==> src/rtl/lsu_issue_queue_if.sv <==
// Bundle of dispatch, CDB, issue and flush signals around the LSU issue queue.
//   slave  : the issue queue side (consumes dispatch/CDB/lsu_ready, produces issue/count)
//   master : the environment side (dispatch stage, CDB, LSU)
interface lsu_issue_queue_if #(
    parameter int unsigned DEPTH     = 4,
    parameter int unsigned ROB_TAG_W = 4,
    parameter int unsigned PREG_W    = 6
);
    localparam int unsigned CNT_W = $clog2(DEPTH + 1);

    logic                 flush_i;
    logic                 disp_valid_i;
    logic                 disp_ready_o;
    logic                 disp_mem_read_i;
    logic                 disp_rs1_rdy_i;
    logic [PREG_W-1:0]    disp_rs1_tag_i;
    logic [31:0]          disp_rs1_val_i;
    logic [31:0]          disp_imm_i;
    logic [PREG_W-1:0]    disp_rd_p_i;
    logic [ROB_TAG_W-1:0] disp_rob_tag_i;
    logic                 cdb_valid_i;
    logic [PREG_W-1:0]    cdb_tag_i;
    logic [31:0]          cdb_val_i;
    logic                 lsu_ready_i;
    logic                 issue_valid_o;
    logic                 issue_mem_read_o;
    logic [31:0]          issue_rs1_val_o;
    logic [31:0]          issue_imm_o;
    logic [PREG_W-1:0]    issue_rd_p_o;
    logic [ROB_TAG_W-1:0] issue_rob_tag_o;
    logic [CNT_W-1:0]     count_o;

    modport slave (
        input  flush_i, disp_valid_i, disp_mem_read_i, disp_rs1_rdy_i, disp_rs1_tag_i,
               disp_rs1_val_i, disp_imm_i, disp_rd_p_i, disp_rob_tag_i,
               cdb_valid_i, cdb_tag_i, cdb_val_i, lsu_ready_i,
        output disp_ready_o, issue_valid_o, issue_mem_read_o, issue_rs1_val_o, issue_imm_o,
               issue_rd_p_o, issue_rob_tag_o, count_o
    );

    modport master (
        output flush_i, disp_valid_i, disp_mem_read_i, disp_rs1_rdy_i, disp_rs1_tag_i,
               disp_rs1_val_i, disp_imm_i, disp_rd_p_i, disp_rob_tag_i,
               cdb_valid_i, cdb_tag_i, cdb_val_i, lsu_ready_i,
        input  disp_ready_o, issue_valid_o, issue_mem_read_o, issue_rs1_val_o, issue_imm_o,
               issue_rd_p_o, issue_rob_tag_o, count_o
    );
endinterface

==> src/rtl/lsu_issue_queue.sv <==
// In-order issue queue for memory ops between dispatch and the load/store unit.
// Buffers ops in a circular buffer, captures base operands from the CDB, and offers the
// oldest op to the LSU once its base is ready. Only the head may issue.
// Ports:
//   clk  - clock
//   rst  - synchronous active-high reset (priority over flush)
//   bus  - lsu_issue_queue_if.slave: flush, dispatch, CDB, issue handshake, occupancy
module lsu_issue_queue #(
    parameter int unsigned DEPTH     = 4,
    parameter int unsigned ROB_TAG_W = 4,
    parameter int unsigned PREG_W    = 6
) (
    input logic               clk,
    input logic               rst,
    lsu_issue_queue_if.slave  bus
);
    localparam int unsigned PTR_W = $clog2(DEPTH);
    localparam int unsigned CNT_W = $clog2(DEPTH + 1);

    logic                 mem_read [DEPTH];
    logic                 rs1_rdy  [DEPTH];
    logic [PREG_W-1:0]    rs1_tag  [DEPTH];
    logic [31:0]          rs1_val  [DEPTH];
    logic [31:0]          imm      [DEPTH];
    logic [PREG_W-1:0]    rd_p     [DEPTH];
    logic [ROB_TAG_W-1:0] rob_tag  [DEPTH];

    logic [PTR_W-1:0] head_ptr;
    logic [PTR_W-1:0] tail_ptr;
    logic [CNT_W-1:0] count;

    logic             disp_ready;
    logic             issue_valid;
    logic             enq;
    logic             fire;
    logic             bypass;
    logic [DEPTH-1:0] occupied;

    // Readiness depends only on registered count, so a full queue never accepts even
    // when the head fires in the same cycle.
    assign disp_ready  = (count < CNT_W'(DEPTH));
    assign issue_valid = (count != '0) && rs1_rdy[head_ptr];
    assign enq         = bus.disp_valid_i && disp_ready;
    assign fire        = issue_valid && bus.lsu_ready_i;
    assign bypass      = bus.cdb_valid_i && !bus.disp_rs1_rdy_i &&
                         (bus.disp_rs1_tag_i == bus.cdb_tag_i);

    // Entry i is live when its distance from head (mod DEPTH) is below count.
    always_comb begin
        occupied = '0;
        for (int i = 0; i < DEPTH; i++) begin
            occupied[i] = (CNT_W'(PTR_W'(i) - head_ptr) < count);
        end
    end

    always_ff @(posedge clk) begin
        if (rst) begin
            head_ptr <= '0;
            tail_ptr <= '0;
            count    <= '0;
            for (int i = 0; i < DEPTH; i++) begin
                mem_read[i] <= 1'b0;
                rs1_rdy[i]  <= 1'b0;
                rs1_tag[i]  <= '0;
                rs1_val[i]  <= '0;
                imm[i]      <= '0;
                rd_p[i]     <= '0;
                rob_tag[i]  <= '0;
            end
        end else if (bus.flush_i) begin
            head_ptr <= '0;
            tail_ptr <= '0;
            count    <= '0;
            for (int i = 0; i < DEPTH; i++) begin
                rs1_rdy[i] <= 1'b0;
            end
        end else begin
            for (int i = 0; i < DEPTH; i++) begin
                if (bus.cdb_valid_i && occupied[i] && !rs1_rdy[i] &&
                    (rs1_tag[i] == bus.cdb_tag_i)) begin
                    rs1_rdy[i] <= 1'b1;
                    rs1_val[i] <= bus.cdb_val_i;
                end
            end

            // The tail slot is never occupied when enq fires, so these writes never
            // collide with the wakeup or the head clear above.
            if (fire) begin
                rs1_rdy[head_ptr] <= 1'b0;
                head_ptr          <= head_ptr + 1'b1;
            end

            if (enq) begin
                mem_read[tail_ptr] <= bus.disp_mem_read_i;
                rs1_rdy[tail_ptr]  <= bus.disp_rs1_rdy_i || bypass;
                rs1_tag[tail_ptr]  <= bus.disp_rs1_tag_i;
                rs1_val[tail_ptr]  <= bypass ? bus.cdb_val_i : bus.disp_rs1_val_i;
                imm[tail_ptr]      <= bus.disp_imm_i;
                rd_p[tail_ptr]     <= bus.disp_rd_p_i;
                rob_tag[tail_ptr]  <= bus.disp_rob_tag_i;
                tail_ptr           <= tail_ptr + 1'b1;
            end

            unique case ({enq, fire})
                2'b10:   count <= count + 1'b1;
                2'b01:   count <= count - 1'b1;
                default: count <= count;
            endcase
        end
    end

    assign bus.disp_ready_o     = disp_ready;
    assign bus.issue_valid_o    = issue_valid;
    assign bus.issue_mem_read_o = mem_read[head_ptr];
    assign bus.issue_rs1_val_o  = rs1_val[head_ptr];
    assign bus.issue_imm_o      = imm[head_ptr];
    assign bus.issue_rd_p_o     = rd_p[head_ptr];
    assign bus.issue_rob_tag_o  = rob_tag[head_ptr];
    assign bus.count_o          = count;
endmodule

==> src/flat_wrapper.sv <==
// flat-port wrapper written by rule: the top's interface ports become plain ports
module lsu_issue_queue_flat 
#(
    parameter int unsigned DEPTH     = 4,
    parameter int unsigned ROB_TAG_W = 4,
    parameter int unsigned PREG_W    = 6
)
  (clk, rst, bus_flush_i, bus_disp_valid_i, bus_disp_mem_read_i, bus_disp_rs1_rdy_i, bus_disp_rs1_tag_i, bus_disp_rs1_val_i, bus_disp_imm_i, bus_disp_rd_p_i, bus_disp_rob_tag_i, bus_cdb_valid_i, bus_cdb_tag_i, bus_cdb_val_i, bus_lsu_ready_i, bus_disp_ready_o, bus_issue_valid_o, bus_issue_mem_read_o, bus_issue_rs1_val_o, bus_issue_imm_o, bus_issue_rd_p_o, bus_issue_rob_tag_o, bus_count_o);
  lsu_issue_queue_if #(.DEPTH(DEPTH), .ROB_TAG_W(ROB_TAG_W), .PREG_W(PREG_W)) bus_i ();
  input logic clk;
  input logic rst;
  input wire logic [$bits(bus_i.flush_i)-1:0] bus_flush_i;
  input wire logic [$bits(bus_i.disp_valid_i)-1:0] bus_disp_valid_i;
  input wire logic [$bits(bus_i.disp_mem_read_i)-1:0] bus_disp_mem_read_i;
  input wire logic [$bits(bus_i.disp_rs1_rdy_i)-1:0] bus_disp_rs1_rdy_i;
  input wire logic [$bits(bus_i.disp_rs1_tag_i)-1:0] bus_disp_rs1_tag_i;
  input wire logic [$bits(bus_i.disp_rs1_val_i)-1:0] bus_disp_rs1_val_i;
  input wire logic [$bits(bus_i.disp_imm_i)-1:0] bus_disp_imm_i;
  input wire logic [$bits(bus_i.disp_rd_p_i)-1:0] bus_disp_rd_p_i;
  input wire logic [$bits(bus_i.disp_rob_tag_i)-1:0] bus_disp_rob_tag_i;
  input wire logic [$bits(bus_i.cdb_valid_i)-1:0] bus_cdb_valid_i;
  input wire logic [$bits(bus_i.cdb_tag_i)-1:0] bus_cdb_tag_i;
  input wire logic [$bits(bus_i.cdb_val_i)-1:0] bus_cdb_val_i;
  input wire logic [$bits(bus_i.lsu_ready_i)-1:0] bus_lsu_ready_i;
  output wire logic [$bits(bus_i.disp_ready_o)-1:0] bus_disp_ready_o;
  output wire logic [$bits(bus_i.issue_valid_o)-1:0] bus_issue_valid_o;
  output wire logic [$bits(bus_i.issue_mem_read_o)-1:0] bus_issue_mem_read_o;
  output wire logic [$bits(bus_i.issue_rs1_val_o)-1:0] bus_issue_rs1_val_o;
  output wire logic [$bits(bus_i.issue_imm_o)-1:0] bus_issue_imm_o;
  output wire logic [$bits(bus_i.issue_rd_p_o)-1:0] bus_issue_rd_p_o;
  output wire logic [$bits(bus_i.issue_rob_tag_o)-1:0] bus_issue_rob_tag_o;
  output wire logic [$bits(bus_i.count_o)-1:0] bus_count_o;
  assign bus_i.flush_i = bus_flush_i;
  assign bus_i.disp_valid_i = bus_disp_valid_i;
  assign bus_i.disp_mem_read_i = bus_disp_mem_read_i;
  assign bus_i.disp_rs1_rdy_i = bus_disp_rs1_rdy_i;
  assign bus_i.disp_rs1_tag_i = bus_disp_rs1_tag_i;
  assign bus_i.disp_rs1_val_i = bus_disp_rs1_val_i;
  assign bus_i.disp_imm_i = bus_disp_imm_i;
  assign bus_i.disp_rd_p_i = bus_disp_rd_p_i;
  assign bus_i.disp_rob_tag_i = bus_disp_rob_tag_i;
  assign bus_i.cdb_valid_i = bus_cdb_valid_i;
  assign bus_i.cdb_tag_i = bus_cdb_tag_i;
  assign bus_i.cdb_val_i = bus_cdb_val_i;
  assign bus_i.lsu_ready_i = bus_lsu_ready_i;
  assign bus_disp_ready_o = bus_i.disp_ready_o;
  assign bus_issue_valid_o = bus_i.issue_valid_o;
  assign bus_issue_mem_read_o = bus_i.issue_mem_read_o;
  assign bus_issue_rs1_val_o = bus_i.issue_rs1_val_o;
  assign bus_issue_imm_o = bus_i.issue_imm_o;
  assign bus_issue_rd_p_o = bus_i.issue_rd_p_o;
  assign bus_issue_rob_tag_o = bus_i.issue_rob_tag_o;
  assign bus_count_o = bus_i.count_o;
  lsu_issue_queue #(.DEPTH(DEPTH), .ROB_TAG_W(ROB_TAG_W), .PREG_W(PREG_W)) u_core (.clk(clk), .rst(rst), .bus(bus_i));
endmodule
==> config.mk <==
export PLATFORM = ihp-sg13g2
export DESIGN_NAME = lsu_issue_queue_flat
export DESIGN_NICKNAME = d
export VERILOG_FILES = /design/src/rtl/lsu_issue_queue_if.sv /design/src/rtl/lsu_issue_queue.sv /design/src/flat_wrapper.sv
export SDC_FILE = /design/constraint.sdc
export NUM_CORES = 1
export LEC_CHECK = 0
export ABC_AREA = 1
export BUFFER_PORTS_ARGS = -buffer_cell sg13g2_buf_2
export CORE_ASPECT_RATIO = 1.4
export CORE_UTILIZATION = 55
export CTS_CLUSTER_SIZE = 7
export DETAILED_ROUTE_END_ITERATION = 8
export PLACE_DENSITY = 0.77
export SLEW_MARGIN = 20
export SYNTH_ARGS = -nofsm -noshare
export SYNTH_HDL_FRONTEND = slang
export SYNTH_SLANG_ARGS = --single-unit
==> constraint.sdc <==
create_clock -name clk -period 1.3 [get_ports clk]
set_input_delay 0.13 -clock clk [delete_from_list [all_inputs] [get_ports clk]]
set_output_delay 0.13 -clock clk [all_outputs]
set_load 0.02 [all_outputs]
==> flow_summary.json <==
{
  "yosys_most_used_dff": "dfrbpq_1",
  "crit_arrival_ns": 1.25,
  "antenna_cells": 0,
  "timing.rr.start": "u_core.head_ptr[1]$_SDFFE_PP0P_",
  "ioPinCount": 206,
  "ys_seq_area_frac": 0.472,
  "finalWirelength_mm": 87.3,
  "yosysTopAreaCell": "dfrbpq_1",
  "path_cells": "inv_4 > buf_16 > buf_1 > nand2_1 > a22oi_1 > buf_2",
  "syn_area_um2": 35000,
  "core-area_um2": 62700,
  "fin_cells": 3081,
  "outcome": "finished, violations left",
  "grt_usage": 0.135,
  "routed-via-count": 19100,
  "rsz0062_at_grt": "yes",
  "drtAntennaViolNets": 0,
  "reg2reg_slack_ns": -0.03,
  "fin_skew_ns": 0.00930,
  "yosysMostFrequentCell": "nand2_1",
  "drv_fanout": 0,
  "dpl.cell_count": 2972,
  "rr_worst_depth": 9,
  "leakage_nw": 1450,
  "clk_latency_ns": 0.29,
  "placed_area_um2": 39800,
  "peakVddDrop_v": 0.0168,
  "ctsHoldBuffers": 0,
  "synth_top_area_share": 0.472,
  "die_x_um": 248,
  "fmax_ghz": 0.726,
  "place_congestion": 0.526,
  "avgRoutedWirePerCell_um": 28.3,
  "first_iter_violations": 1493,
  "yosysWarnings": 1,
  "avgSynthCellArea_um2": 14.9,
  "drc": 0,
  "critical_path_class": "flip-flop to output port",
  "syn_inst": 2346,
  "cp_max_fo": 8,
  "worstHoldStart": "bus_disp_imm_i[25]",
  "worstSetupStartpointType": "flip-flop",
  "final_cell_area_um2": 45200,
  "grt_overflow": 0,
  "synth-seq-cells": 337,
  "slowest_stage": "dfrbpq_2",
  "drive_gt1_frac": 0.223,
  "cts_root_buf": "buf_16",
  "numCtsBuffers": 58,
  "setup_slack_ns": -0.0780,
  "metal2_length_mm": 46.2,
  "dp_slack_ns": -0.313,
  "endpoint_kind": "output port",
  "hold_path_depth": 3,
  "h-tree-depth": 3,
  "grt_max_degree": 9,
  "setup_viol": 45,
  "power_density_nw_per_um2": 594,
  "numClockSinks": 337,
  "rows": 78,
  "netlist_top_cells_count": "nand2_1, nand3_1, dfrbpq_1",
  "nWellTaps": 0,
  "cts_tree": "done",
  "hpwlAfterDp_mm": 65.3,
  "worstPathRequired_ns": 1.17,
  "ys_top_cells_by_area": "dfrbpq_1, nand3_1, nand2_1",
  "initial_core_util": 0.558,
  "dieArea_um2": 82700,
  "drt-pass1-iter-count": 5,
  "cts.reportedPaths.clkPinSlew_ns": 0.03,
  "max_stage_delay_ns": 0.24,
  "fin_crit_sh": 1.06,
  "max-clock-path-buffers": 3,
  "post-route-util": 0.720,
  "slew_violations": 0,
  "antenna_found_initial": 0,
  "die_h_um": 333,
  "area_growth_pct": 29.1,
  "final_hold_viol_count": 0,
  "grt_pass1_vias": 18500,
  "synth_cell_types": 31,
  "period_needed_ns": 1.38,
  "finalNetCount": 3200,
  "wl_metal3_mm": 34.7,
  "vias_per_cell": 6.19,
  "slew_headroom": 0.895,
  "worstMarginPinSlew_ns": 0.262,
  "metal4_length_mm": 6.38,
  "cap_viol_max_count": 0,
  "port_buffers": 205,
  "hold_path.class": "input port to flip-flop",
  "grt_first_pass_wirelength_mm": 132,
  "violations": "negative setup slack"
}
-- cell families after synthesis --
logic type      synth area share
mux                       0.0233
buf+inv                    0.126
compound gates             0.108
flops                      0.472
simple gates               0.264
other cells             0.000207
xor+xnor                 0.00581
-- metrics by stage --
step           total power, mW  setup TNS, ns  hold slack [ns]
2_1_floorplan             15.5              0            0.252
3_3_place_gp              15.9         -12.50            0.277
3_5_place_dp              15.9         -20.83            0.283
4_1_cts                   26.7          -4.21         0.000731
5_1_grt                   27.4         -18.79           0.0135
6_report                  26.8         -0.902           0.0477
-- area by class of cell --
| class | instances | area (µm²) |
|---|---|---|
| clock inverter | 1 | 5.44 |
| timing repair buffer | 595 | 7620 |
| sequential | 337 | 16500 |
| fill | 2784 | 17500 |
| tie | 337 | 2450 |
| clock buffer | 66 | 2990 |
| multi-input combinational | 1542 | 14400 |
| inverter | 203 | 1160 |
-- cells in the final DEF (no fill, tap or decap), types with 84 or more instances in the layout --
cell type,count
nand2_1,389
o21ai_1,157
a21oi_1,145
buf_2,281
buf_16,84
dfrbpq_1,335
buf_1,133
buf_8,102
nand3_1,402
tiehi,337
inv_1,191
-- critical path, delay by kind of cell (launching register included) --
kind / cells / cell delay [ns]
buf+inv: 4 / 0.44
flops: 1 / 0.24
compound gates: 1 / 0.15
simple gates: 1 / 0.11
-- timing repair --
action / 4_1_cts / 5_1_grt
setup endpoints to repair: 164 / 366
endpoints found under the hold margin: 0 / 0
resized for setup: 183 / 161
setup buffers: 11 / 31
pin swaps: 45 / 49
-- registers in the layout, indices dropped and copies added (netlist names), named ones only --
name	count
u_core.bus.count_o	3
u_core.head_ptr	2
u_core.imm	128
u_core.mem_read	4
u_core.rd_p	24
u_core.rob_tag	16
u_core.rs1_rdy	4
u_core.rs1_tag	24
u_core.rs1_val	128
u_core.tail_ptr	2
-- final timing paths --
kind,endpoint
min,u_core.imm[1][25]$_SDFFCE_PN0P_
min reg2reg,u_core.imm[0][25]$_SDFFCE_PN0P_
max reg2reg,u_core.rs1_val[0][0]$_DFFE_PP_
max,bus_issue_imm_o[11]
-- routing by layer --
metal / vias up / share of wire / GRT usage
Metal2: 8854 / 0.53 / 0.359
Metal5: - / 0.00062 / 0
Metal3: 990 / 0.40 / 0.188
Metal4: 8 / 0.073 / 0.0108
Metal1: 9225 / - / -
-- report_power, final --
group / switching, mW / internal, mW / total, mW
sequential: 0.0929 / 14.3 / 14.4
clock: 3.46 / 7.36 / 10.8
combinational: 0.937 / 0.615 / 1.55
Power figures use the tool's default switching activity.
